`config.mk`:
```
export PLATFORM = ihp-sg13g2
export DESIGN_NAME = haar_lift_mac
export DESIGN_NICKNAME = d
export VERILOG_FILES = /design/src/rtl/haar_lift_mac.sv
export SDC_FILE = /design/constraint.sdc
export NUM_CORES = 1
export LEC_CHECK = 0
export ABC_AREA = 0
export BUFFER_PORTS_ARGS = -buffer_cell sg13g2_buf_1
export CORE_MARGIN = 22
export CORE_UTILIZATION = 40
export CTS_BUF_LIST = sg13g2_buf_4 sg13g2_buf_8
export DETAILED_ROUTE_END_ITERATION = 10
export PLACE_DENSITY = 0.65
export SYNTH_ARGS = -nofsm -noshare
export SYNTH_HDL_FRONTEND = slang
export SYNTH_SLANG_ARGS = --single-unit
export TNS_END_PERCENT = 100
```
`constraint.sdc`:
```
create_clock -name clk -period 1.31 [get_ports clk]
set_input_delay 0.262 -clock clk [delete_from_list [all_inputs] [get_ports clk]]
set_output_delay 0.262 -clock clk [all_outputs]
set_load 0.005 [all_outputs]
```
`src/rtl/haar_lift_mac.sv`:
```
// rtl/haar_lift_mac.sv - two-stage Haar butterfly with row/column pass tracker for the 2D DWT
// Optional HAAR_ROUND_EN: round-half-up arithmetic with the high band saturated to 255.

module haar_lift_mac #(
   parameter int HEIGHT              = 256,
   parameter int WIDTH               = 256,
   parameter int DECOMPOSITION_LEVEL = 1,
   localparam int PW                 = $clog2(WIDTH)
) (
   input  logic          clk,
   input  logic          rst,
   input  logic [15:0]   i_mac,
   input  logic          i_mac_valid,
   input  logic          i_mac_mode,
   input  logic [PW-1:0] i_mac_row_column_pointer,
   input  logic [PW-1:0] i_mac_pixel_pointer,
   output logic [15:0]   o_mac,
   output logic          o_mac_valid,
   output logic          o_mac_mode,
   output logic [PW-1:0] o_mac_row_column_pointer,
   output logic [PW-1:0] o_mac_pixel_pointer,
   output logic          o_pass_done,
   output logic [2:0]    o_level,
   output logic          o_done,
   output logic          o_mode_error
);

   typedef enum logic [1:0] {ST_ROW, ST_COL, ST_DONE} state_t;

   state_t              r_state;
   logic [2:0]          r_level;

   logic                r_s1_valid;
   logic [8:0]          r_s1_sum;
   logic signed [8:0]   r_s1_diff;
   logic                r_s1_mode;
   logic [PW-1:0]       r_s1_rc;
   logic [PW-1:0]       r_s1_px;
   logic                r_s1_last;
   logic                r_s1_lvl_inc;
   logic [2:0]          r_s1_level;
   logic                r_s1_done;

   logic [7:0]          w_a;
   logic [7:0]          w_b;
   logic [31:0]         w_px;
   logic [31:0]         w_rc;
   logic [31:0]         w_wl;
   logic [31:0]         w_hl;
   logic                w_mismatch;
   logic                w_row_last;
   logic                w_col_last;
   logic                w_last;
   logic [2:0]          w_next_level;
   logic                w_next_done;
   logic [7:0]          w_low;
   logic [7:0]          w_high;

   assign w_a = i_mac[15:8];
   assign w_b = i_mac[7:0];

   // Active dimensions shrink by half per completed level; pointers compared at 32 bits
   assign w_px = 32'(i_mac_pixel_pointer);
   assign w_rc = 32'(i_mac_row_column_pointer);
   assign w_wl = 32'(WIDTH) >> r_level;
   assign w_hl = 32'(HEIGHT) >> r_level;

   assign w_mismatch   = i_mac_valid &&
                         ((r_state == ST_DONE) || (i_mac_mode != (r_state == ST_COL)));
   assign w_row_last   = (r_state == ST_ROW) && (w_px == w_wl - 32'd2) && (w_rc == w_hl - 32'd1);
   assign w_col_last   = (r_state == ST_COL) && (w_px == w_hl - 32'd2) && (w_rc == w_wl - 32'd1);
   assign w_last       = i_mac_valid && !w_mismatch && (w_row_last || w_col_last);
   assign w_next_level = r_level + 3'd1;
   assign w_next_done  = (32'(w_next_level) == 32'(DECOMPOSITION_LEVEL));

`ifdef HAAR_ROUND_EN
   logic [9:0]          w_sum_rnd;
   logic signed [9:0]   w_diff_rnd;
   logic signed [9:0]   w_high_rnd;

   assign w_sum_rnd  = {1'b0, r_s1_sum} + 10'd1;
   assign w_diff_rnd = {r_s1_diff[8], r_s1_diff} + 10'sd1;
   assign w_high_rnd = (w_diff_rnd >>> 1) + 10'sd128;
   assign w_low      = 8'(w_sum_rnd >> 1);
   // Only a=255,b=0 reaches 256 here
   assign w_high     = (w_high_rnd > 10'sd255) ? 8'hFF : 8'(w_high_rnd);
`else
   assign w_low      = 8'(r_s1_sum >> 1);
   assign w_high     = 8'((r_s1_diff >>> 1) + 9'sd128);
`endif

   always_ff @(posedge clk) begin
      if (rst) begin
         r_state                  <= ST_ROW;
         r_level                  <= 3'd0;
         r_s1_valid               <= 1'b0;
         r_s1_sum                 <= '0;
         r_s1_diff                <= '0;
         r_s1_mode                <= 1'b0;
         r_s1_rc                  <= '0;
         r_s1_px                  <= '0;
         r_s1_last                <= 1'b0;
         r_s1_lvl_inc             <= 1'b0;
         r_s1_level               <= 3'd0;
         r_s1_done                <= 1'b0;
         o_mac                    <= 16'd0;
         o_mac_valid              <= 1'b0;
         o_mac_mode               <= 1'b0;
         o_mac_row_column_pointer <= '0;
         o_mac_pixel_pointer      <= '0;
         o_pass_done              <= 1'b0;
         o_level                  <= 3'd0;
         o_done                   <= 1'b0;
         o_mode_error             <= 1'b0;
      end else begin
         if (w_mismatch) begin
            o_mode_error <= 1'b1;
         end

         if (w_last) begin
            if (r_state == ST_ROW) begin
               r_state <= ST_COL;
            end else begin
               r_level <= w_next_level;
               r_state <= w_next_done ? ST_DONE : ST_ROW;
            end
         end

         r_s1_valid <= i_mac_valid;
         if (i_mac_valid) begin
            r_s1_sum     <= {1'b0, w_a} + {1'b0, w_b};
            r_s1_diff    <= $signed({1'b0, w_a}) - $signed({1'b0, w_b});
            r_s1_mode    <= i_mac_mode;
            r_s1_rc      <= i_mac_row_column_pointer;
            r_s1_px      <= i_mac_pixel_pointer;
            r_s1_last    <= w_last;
            r_s1_lvl_inc <= w_last && (r_state == ST_COL);
            r_s1_level   <= w_next_level;
            r_s1_done    <= w_next_done;
         end

         // Level/done reported together with the pass-completing result beat
         o_mac_valid <= r_s1_valid;
         o_pass_done <= r_s1_valid && r_s1_last;
         if (r_s1_valid) begin
            o_mac                    <= {w_low, w_high};
            o_mac_mode               <= r_s1_mode;
            o_mac_row_column_pointer <= r_s1_rc;
            o_mac_pixel_pointer      <= r_s1_px;
            if (r_s1_lvl_inc) begin
               o_level <= r_s1_level;
               if (r_s1_done) begin
                  o_done <= 1'b1;
               end
            end
         end
      end
   end

endmodule

```
==> reports/qor.csv, run 1 <==
stage,metric,value,unit
worst_setup_path,Crit Path Class,flop to flop,
synth,Yosys reg bits,85,
placement,post-placement cell count,713,
detailed_routing,via/cell ratio,5.223,
placement,RD Place Congestion,0.4987,
worst_setup_path,Worst Path Required,1.41,ns
sta,max_slew headroom,0.9138,
synth,most common flop cell mapped by yosys,dfrbpq_1,
clock_network,# H-tree levels,4,
die,die area,0.03500,mm2
global_route,first-pass GRT wire length,23.79,mm
worst_setup_path,Worst Path Max Fanout,8,
layout,most frequent cells in the layout,"142 x buf_1, 91 x nand2_1, 85 x tiehi, 83 x a21oi_1, 82 x dfrbpq_1",
global_route,vias in the first global route,4122,
clock_network,Clock Pin Slew Worst Setup and Hold Paths,0.03,ns
layout,fraction of layout cells with a size suffix above 1,0.05906,
synth,Mapped Area,0.008190,mm2
clock_network,TritonCTS Sinks,85,
synth,Syn. warnings,1,
clock_network,post-cts hold buffer count,0,
placement,post-DP HPWL,12.15,mm
sta,final setup fails,0,
sta,max-fanout violation count,1,
detailed_routing,WL Metal4,208,um
clock_network,CTS tree,built,
clock_network,CTS Buf Count,17,
detailed_routing,DR vias,3891,
sta,Final Hold Fails,0,
status,failing checks,fanout limit,
die,well-tap cell count,0,
power_and_ir_drop,VDD IR max,59300,uV
sta,fin crit share,0.9421,
sta,skew final,0.003950,ns
status,status,finished with violations,
synth,Mean Syn Cell Area,15.81,um2
sta,setup tns final,0,ns
worst_setup_path,reg2reg setup slack,0.08,ns
layout,"commonest non-fill, non-tap cell in the layout",buf_1,
layout,synthesis-to-layout area growth,21.80,%
synth,register area share after synthesis,0.5084,
global_route,initial antenna violation count,0,
worst_setup_path,Setup crit end kind,flop,
clock_network,Worst-Skew Late Latency,0.23,ns
detailed_routing,post-route ant nets,0,
synth,Yosys cell types,34,
detailed_routing,WL final,14.85,mm
die,# rows,37,
synth,Post-Syn Instances,518,
global_route,total global routing overflow,0,
die,Core ar.,0.01994,mm2
global_route,Total GRT Usage,0.05929,
detailed_routing,DRT iter0 DRCs,199,
sta,RSZ-0062 raised after global routing,true,
die,# IOs,76,
global_route,largest net degree at the start of global routing,17,
hold_path,worst hold path type,input port to flop,
detailed_routing,Metal3 wire len,6.919,mm
detailed_routing,DR WL/cell,19.93,um
worst_setup_path,Worst setup SP type,flop,
worst_setup_path,CP arrival,1.34,ns
clock_network,Clock Path Buffers,2,
sta,maximum clock rate,810.3,MHz
detailed_routing,drt pass-1 iters,4,
layout,"Cell Count, Final, Fillers Out",745,
detailed_routing,wire length on Metal2,7.718,mm
detailed_routing,Residual DRC,0,
layout,final net count,772,
sta,final worst path period need,1.234,ns
die,Die X,187.1,um
layout,Filler cells,1200,
power_and_ir_drop,Lkg Pwr,0.6561,uW
power_and_ir_drop,power per cell area,579.9,mW/mm2
placement,port buffer count,75,
run,max-cap viol count,0,
sta,Final Max Slew Viols,0,
die,Die Y,187.1,um
die,Initial Util,0.4108,
sta,Worst Max-Slew Pin Slew,0.2162,ns
layout,Antenna Cells,0,
clock_network,clock root cell,buf_8,
==> critical path, cell delays in order (launching register included) <==
cell and delay [ns]:
dfrbpq_2 0.22, a21oi_2 0.08, mux2_1 0.17, nor4_2 0.15
nand4_1 0.12, buf_4 0.12, buf_1 0.07, o21ai_1 0.09
a21oi_1 0.08
==> flip-flops by register name, summed over array words and instances (netlist names), 8 cells and up <==
signal / cells
r_s1_px: 8
o_mac_row_column_pointer: 8
o_mac_pixel_pointer: 8
o_mac: 16
r_s1_diff: 8
r_s1_rc: 8
r_s1_sum: 8
==> Yosys cell counts (8+ instances only) <==
cell type	instances	area (um2)
nor2b_1	11	99.79
nand2b_1	41	372.0
or2_1	8	72.58
o21ai_1	24	217.7
nand3_1	19	172.4
inv_1	16	87.09
xnor2_1	15	217.7
a21oi_1	83	753.0
nand2_1	91	660.4
nor3_1	10	90.72
nor2_1	32	232.2
dfrbpq_1	85	4164
buf_1	26	188.7
==> cell type report <==
| type | count | area [um2] | share of cell area |
|---|---|---|---|
| inverters | 16 | 88.91 | 0.008912 |
| flip-flops and latches | 85 | 4169 | 0.4180 |
| tie cells | 85 | 616.9 | 0.06184 |
| clock buffers | 17 | 401.0 | 0.04020 |
| repair buffers | 150 | 1123 | 0.1126 |
| clock inverters | 11 | 59.88 | 0.006002 |
| multi-input cells | 381 | 3516 | 0.3525 |
==> routing by layer <==
metal | part of all wire | track usage
Metal5 | 0 | 0
Metal4 | 0.014 | 0
Metal3 | 0.47 | 0.09880
Metal2 | 0.52 | 0.1433
==> power by group <==
part | internal (uW) | switching, uW
clock network | 969 | 666
logic | 195 | 274
registers | 3640 | 36.7
total | 4810 | 976
==> final timing paths <==
| kind | from | endpoint | cells after the start |
|---|---|---|---|
| max reg2reg | r_level[1]$_SDFFE_PP0P_ | r_state[0]$_SDFFE_PP0P_ | 8 |
| min | i_mac_row_column_pointer[0] | r_s1_rc[0]$_SDFFE_PP0P_ | 3 |
| min reg2reg | r_s1_last$_SDFFE_PP0P_ | o_pass_done$_SDFF_PP0_ | 1 |
| max | r_level[1]$_SDFFE_PP0P_ | r_state[0]$_SDFFE_PP0P_ | 8 |
==> kinds of logic (layout without fill, tap and decap cells) <==
| group | after synthesis | count (layout) | share of synthesized area |
|---|---|---|---|
| simple gates | 239 | 239 | 0.2483 |
| compound gates | 118 | 118 | 0.1367 |
| flops | 85 | 85 | 0.5084 |
| buf+inv | 51 | 194 | 0.06137 |
| xor+xnor | 20 | 20 | 0.03545 |
| mux | 4 | 4 | 0.008861 |
| other cells | 1 | 85 | 0.0008861 |
==> what timing repair did <==
item,4_1_cts,5_1_grt
gates resized for setup,0,5
setup buffers,0,4
endpoints found under the setup margin,0,7
==> metrics by stage <==
stage                       util  total power [uW]  setup WS [ns]  area, um2  hold WS, ns
after floorplan                -              4017        0.09750       8800       0.2551
after global placement    0.4747              4172       -0.05950       9464       0.2725
after detailed placement  0.4747              4181       -0.09861       9464       0.2675
after CTS                 0.4978              5836        0.02936       9925       0.2188
after global routing      0.5003              5999       0.002940       9976       0.2269
final                     0.5003              5785        0.07587       9976       0.2329
(Power assumes the default switching activity.)
==> run 2, diff against run 1 <==
--- a/config.mk
+++ b/config.mk
@@ -11,7 +11,8 @@
 export CORE_UTILIZATION = 40
 export CTS_BUF_LIST = sg13g2_buf_4 sg13g2_buf_8
 export DETAILED_ROUTE_END_ITERATION = 10
-export PLACE_DENSITY = 0.65
+export PLACE_DENSITY = 0.68
+export REMOVE_ABC_BUFFERS = 1
 export SYNTH_ARGS = -nofsm -noshare
 export SYNTH_HDL_FRONTEND = slang
 export SYNTH_SLANG_ARGS = --single-unit
==> constraint.sdc (replaced) <==
create_clock -name clk -period 1.1 [get_ports clk]
set_input_delay 0.22 -clock clk [delete_from_list [all_inputs] [get_ports clk]]
set_output_delay 0.22 -clock clk [all_outputs]
set_load 0.005 [all_outputs]
==> run 2 against run 1 <==
  * The flow finishes with violations (fanout limit, setup timing)
  * Final cell count rose by 6.0%
  * Clock skew fell by 0.00052 ns
  * Die area unchanged
  * Setup slack worse by 0.18 ns
  * First-iteration DRC count fell by 27%
  * Sequential share of layout area down 2.1 points
  * Utilization increased by 2.6 points
  * Power rose by 21%
  * Non-clock buffer count rose by 45
  * Via count up 3.7%
  * Critical endpoint is now r_s1_last$_SDFFE_PP0P_
==> reports/qor.csv, run 2 (synthesis results as in run 1) <==
stage,metric,value,unit
status,status,finished with violations,
status,failing checks,"fanout limit, setup timing",
detailed_routing,DR WL/cell,19.61,um
worst_setup_path,reg2reg setup slack,-0.11,ns
placement,DP Area,0.009825,mm2
detailed_routing,drt pass-1 iters,4,
power_and_ir_drop,Lkg Pwr,0.6351,uW
layout,Largest Register,o_mac,
layout,most frequent cells in the layout,"171 x buf_1, 91 x nand2_1, 85 x tiehi, 82 x dfrbpq_1, 81 x a21oi_1",
clock_network,Clock Pin Slew Worst Setup and Hold Paths,0.03,ns
worst_setup_path,"slowest stage delay, CP",0.21,ns
worst_setup_path,cell family with most CP delay,simple AND/OR/NAND/NOR gates,
clock_network,Clock Path Buffers,2,
sta,final setup fails,7,
die,Core ar.,0.01994,mm2
clock_network,TritonCTS Sinks,85,
sta,final worst path period need,1.209,ns
detailed_routing,post-route ant nets,0,
layout,max reg flops,16,
worst_setup_path,Worst Path Required,1.21,ns
sta,max_slew headroom,0.8879,
run,max-cap viol count,0,
worst_setup_path,Setup crit end kind,flop,
worst_setup_path,Crit Path Class,flop to flop,
detailed_routing,DRT iter0 DRCs,145,
global_route,Total GRT Usage,0.06084,
detailed_routing,WL final,15.49,mm
layout,final net count,817,
placement,pre-CTS WS,-0.2931,ns
sta,fin crit share,1.099,
power_and_ir_drop,VDD IR max,30400,uV
layout,Antenna Cells,0,
die,# rows,37,
sta,skew final,0.003426,ns
detailed_routing,DR vias,4034,
clock_network,# H-tree levels,4,
detailed_routing,Residual DRC,0,
global_route,total global routing overflow,0,
global_route,initial antenna violation count,0,
layout,synthesis-to-layout area growth,28.20,%
placement,RD Place Congestion,0.5043,
sta,RSZ-0062 raised after global routing,true,
die,# IOs,76,
layout,Finished Cell Area,0.01050,mm2
sta,worst setup margin,-0.1090,ns
die,Initial Util,0.4108,
sta,max-fanout violation count,1,
worst_setup_path,CP arrival,1.32,ns
worst_setup_path,critical-path cell list,"a21oi_2, mux2_1, nor4_2, nand4_1, buf_4, nor2_2, buf_2, a21oi_2, nor2_2",
worst_setup_path,Worst setup SP type,flop,
worst_setup_path,Worst Path Max Fanout,6,
global_route,first-pass GRT wire length,24.33,mm
clock_network,Worst-Skew Late Latency,0.23,ns
power_and_ir_drop,power per cell area,665.6,mW/mm2
die,well-tap cell count,0,
detailed_routing,via/cell ratio,5.106,
die,Die Y,187.1,um
clock_network,post-cts hold buffer count,0,
sta,Final Max Slew Viols,0,
clock_network,CTS Buf Count,17,
die,Die X,187.1,um
placement,post-DP HPWL,12.58,mm
hold_path,worst hold path type,input port to flop,
global_route,vias in the first global route,4013,
clock_network,clock root cell,buf_8,
sta,maximum clock rate,827.1,MHz
placement,port buffer count,75,
die,die area,0.03500,mm2
clock_network,CTS tree,built,
worst_setup_path,Buf/Inv on CP,2,
sta,Final Hold Fails,0,
sta,setup tns final,-0.6044,ns
worst_setup_path,slowest CP cell,dfrbpq_2,
global_route,largest net degree at the start of global routing,17,
layout,fraction of layout cells with a size suffix above 1,0.08228,
sta,Worst Max-Slew Pin Slew,0.2810,ns
layout,"commonest non-fill, non-tap cell in the layout",buf_1,
[run 2: cell count changes in the layout (fill, tap and decap cells not counted), moves of 2 or more]
cell / delta
nor2_1: -2
a21oi_1: -2
nor2_2: +2
buf_1: +29
buf_8: +6
buf_2: +7
buf_4: +2
a21oi_2: +2
[run 2: repair_timing]
item                                   CTS  global route
setup buffers                            1             2
setup endpoints to repair                8            14
pin swaps                               13            23
endpoints found under the hold margin    0             0
resized for setup                        8            21
[run 2: cell type report]
class                           instances  area (um2)
Fill cell                            1161        9439
Sequential cell                        85        4169
Multi-Input combinational cell        381        3553
Timing Repair Buffer                  195        1613
Tie cell                               85       616.9
Clock buffer                           17       401.0
Inverter                               16       87.09
Clock inverter                         11       59.88
[run 2: path summary, 6_finish.rpt]
check / from / to / cells past startpoint
max: r_level[1]$_SDFFE_PP0P_ / r_s1_last$_SDFFE_PP0P_ / 9
max reg2reg: r_level[1]$_SDFFE_PP0P_ / r_s1_last$_SDFFE_PP0P_ / 9
min reg2reg: o_done$_SDFFE_PP0P_ / o_done$_SDFFE_PP0P_ / 2
min: i_mac_row_column_pointer[7] / r_s1_rc[7]$_SDFFE_PP0P_ / 3
[run 2: stage by stage]
step | total power, uW | hold slack (ns) | util | instances
global route | 7252 | 0.1742 | 0.5266 | 790
CTS | 7019 | 0.1760 | 0.5182 | 788
floorplan | 4731 | 0.2551 | - | 567
global placement | 4988 | 0.2763 | 0.4928 | 759
detailed placement | 5007 | 0.2785 | 0.4928 | 759
finish | 6988 | 0.1898 | 0.5266 | 790
[run 2: worst min-delay path, cell delays in order]
cell and delay, ns:
buf_1 0.07, nand2_1 0.04, a21oi_1 0.05
[run 2: per-layer routing]
| metal | routed length [um] | share of wire | GRT usage |
|---|---|---|---|
| Metal2 | 8895 | 0.57 | 0.1592 |
| Metal3 | 6409 | 0.41 | 0.09205 |
| Metal4 | 188 | 0.012 | 0 |
| Metal5 | 0 | 0 | 0 |
[run 2: where the power goes]
group | switching [uW] | internal [uW] | total, uW
Sequential | 43.9 | 4340 | 4380
Clock | 831 | 1160 | 1990
Combinational | 333 | 285 | 619
Total | 1210 | 5780 | 6990
==> run 3, diff against run 2 <==
==> constraint.sdc (replaced) <==
create_clock -name clk -period 1.1 [get_ports clk]
set_input_delay 0.11 -clock clk [delete_from_list [all_inputs] [get_ports clk]]
set_output_delay 0.11 -clock clk [all_outputs]
set_load 0.005 [all_outputs]
==> run 3 against run 2 <==
  * The flow still finishes with violations (fanout limit, setup timing)
  * Sequential power hardly changed
  * Worst hold slack worse by 0.10 ns
  * Global-route usage is 0.094 points higher
  * Die area stayed put
  * Fmax is 0.45% lower
  * Critical path type unchanged
  * Critical endpoint unchanged
  * Largest cell class unchanged
  * Largest power group unchanged
  * Highest routed layer unchanged
==> reports/qor.csv, run 3 (synthesis results as in run 1) <==
stage,metric,value,unit
status,status,finished with violations,
status,failing checks,"fanout limit, setup timing",
detailed_routing,Residual DRC,0,
layout,Final Util,0.5121,
sta,Worst Max-Slew Pin Slew,0.2342,ns
detailed_routing,DRT iter0 DRCs,191,
global_route,largest net degree at the start of global routing,17,
layout,Largest Register,o_mac,
sta,Fin Hold WS,0.08738,ns
sta,fin crit share,1.104,
sta,Final Hold Fails,0,
worst_setup_path,Setup crit end kind,flop,
hold_path,Min-Delay Startpoint,i_mac_row_column_pointer[4],
hold_path,Hold Path Sink,r_s1_rc[4]$_SDFFE_PP0P_,
worst_setup_path,reg2reg end,r_s1_last$_SDFFE_PP0P_,
placement,RD Place Congestion,0.4989,
global_route,total global routing overflow,0,
detailed_routing,WL final,15.40,mm
global_route,vias in the first global route,4081,
detailed_routing,drt pass-1 iters,4,
run,max-cap viol count,0,
layout,Multi-input gate area,0.003525,mm2
clock_network,Worst-Skew Late Latency,0.23,ns
sta,max-fanout violation count,1,
sta,final setup fails,7,
sta,max_slew headroom,0.9066,
hold_path,worst hold path type,input port to flop,
die,die area,0.03500,mm2
clock_network,CTS tree,built,
layout,"commonest non-fill, non-tap cell in the layout",buf_1,
sta,RSZ-0062 raised after global routing,true,
power_and_ir_drop,VDD IR max,7684,uV
layout,most frequent cells in the layout,"168 x buf_1, 91 x nand2_1, 85 x tiehi, 82 x a21oi_1, 82 x dfrbpq_1",
worst_setup_path,reg2reg setup slack,-0.11,ns
clock_network,clock root cell,buf_8,
die,Die X,187.1,um
sta,final worst path period need,1.214,ns
placement,post-placement cell count,742,
worst_setup_path,Worst Path Required,1.20,ns
clock_network,Clock Pin Slew Worst Setup and Hold Paths,0.03,ns
detailed_routing,post-route ant nets,0,
worst_setup_path,Crit Path Class,flop to flop,
die,well-tap cell count,0,
detailed_routing,DR vias,3906,
die,Die Y,187.1,um
die,# rows,37,
layout,synthesis-to-layout area growth,24.66,%
power_and_ir_drop,Final Total Pwr,6951,uW
clock_network,# H-tree levels,4,
power_and_ir_drop,Lkg Pwr,0.6374,uW
worst_setup_path,Worst R2R Path Depth,9,
clock_network,Clock Path Buffers,2,
clock_network,post-cts hold buffer count,0,
sta,setup tns final,-0.6417,ns
power_and_ir_drop,power per cell area,680.8,mW/mm2
hold_path,WHS Path Cells,3,
die,Core ar.,0.01994,mm2
sta,skew final,0.004847,ns
worst_setup_path,CP arrival,1.32,ns
sta,maximum clock rate,823.4,MHz
layout,"Cell Count, Final, Fillers Out",772,
layout,max reg flops,16,
clock_network,CTS Buf Count,17,
global_route,first-pass GRT wire length,24.72,mm
clock_network,TritonCTS Sinks,85,
detailed_routing,DR WL/cell,19.95,um
placement,port buffer count,75,
worst_setup_path,RR Startpoint,r_level[2]$_SDFFE_PP0P_,
sta,Final Max Slew Viols,0,
layout,Antenna Cells,0,
global_route,initial antenna violation count,0,
sta,worst setup margin,-0.1144,ns
worst_setup_path,Worst setup SP type,flop,
die,# IOs,76,
layout,fraction of layout cells with a size suffix above 1,0.05959,
global_route,Total GRT Usage,0.06178,
die,Initial Util,0.4108,
detailed_routing,via/cell ratio,5.060,
layout,Sequential Area,0.004169,mm2
layout,Filler cells,1237,
layout,final net count,799,
placement,post-DP HPWL,12.64,mm
worst_setup_path,Worst Path Max Fanout,7,
## run 3: changes by cell type in the layout (fill, tap and decap cells not counted), moves of 2 or more
cell   before  now
buf_8      24   20
buf_4       3    1
buf_2      13    5
buf_1     171  168
## run 3: how the worst max path moves through the flow
stage	slack, ns	from	endpoint
after floorplan	-0.22	r_level[1]$_SDFFE_PP0P_	r_state[1]$_SDFFE_PP0P_
after global placement	-0.12	i_mac[8]	r_s1_diff[6]$_SDFFE_PP0P_
after detailed placement	-0.17	r_level[2]$_SDFFE_PP0P_	r_state[0]$_SDFFE_PP0P_
after CTS	-0.11	r_level[2]$_SDFFE_PP0P_	r_state[0]$_SDFFE_PP0P_
after global routing	-0.20	r_level[1]$_SDFFE_PP0P_	r_state[1]$_SDFFE_PP0P_
final	-0.11	r_level[2]$_SDFFE_PP0P_	r_s1_last$_SDFFE_PP0P_
## run 3: timing repair
action	4_1_cts	5_1_grt
pin swaps	5	3
endpoints found under the setup margin	7	7
resized for setup	5	2
setup buffers	1	1
## run 3: critical path: stages (launching register included)
cell and delay (ns):
dfrbpq_2 0.22, a21oi_2 0.07, mux2_1 0.18, nor4_2 0.09
nand4_1 0.15, buf_4 0.13, nor2_2 0.07, buf_1 0.08
a21oi_1 0.03, nor2_1 0.06
## run 3: stage by stage
stage	area, um2	setup WS [ns]
5_1_grt	10210	-0.1957
6_report	10210	-0.1144
2_1_floorplan	8384	-0.2164
3_5_place_dp	9691	-0.1659
3_3_place_gp	9691	-0.1174
4_1_cts	10190	-0.1106
## run 3: power breakdown
| group | internal [uW] | switching (uW) |
|---|---|---|
| Combinational | 247 | 327 |
| Sequential | 4340 | 43.8 |
| Clock | 1160 | 839 |
## run 3: metal layers
metal / wire length (um) / vias up / GRT usage
Metal1: - / 2211 / -
Metal3: 6404 / 25 / 0.09447
Metal5: 0 / - / 0
Metal2: 8829 / 1670 / 0.1603
Metal4: 167 / 0 / 0
## run 3: area by class of cell
| type | instances | share of cell area |
|---|---|---|
| sequential | 85 | 0.4084 |
| multi-input combinational | 381 | 0.3453 |
| timing repair buffer | 177 | 0.1322 |
| tie | 85 | 0.06042 |
| clock buffer | 17 | 0.03927 |
| inverter | 16 | 0.008530 |
| clock inverter | 11 | 0.005865 |
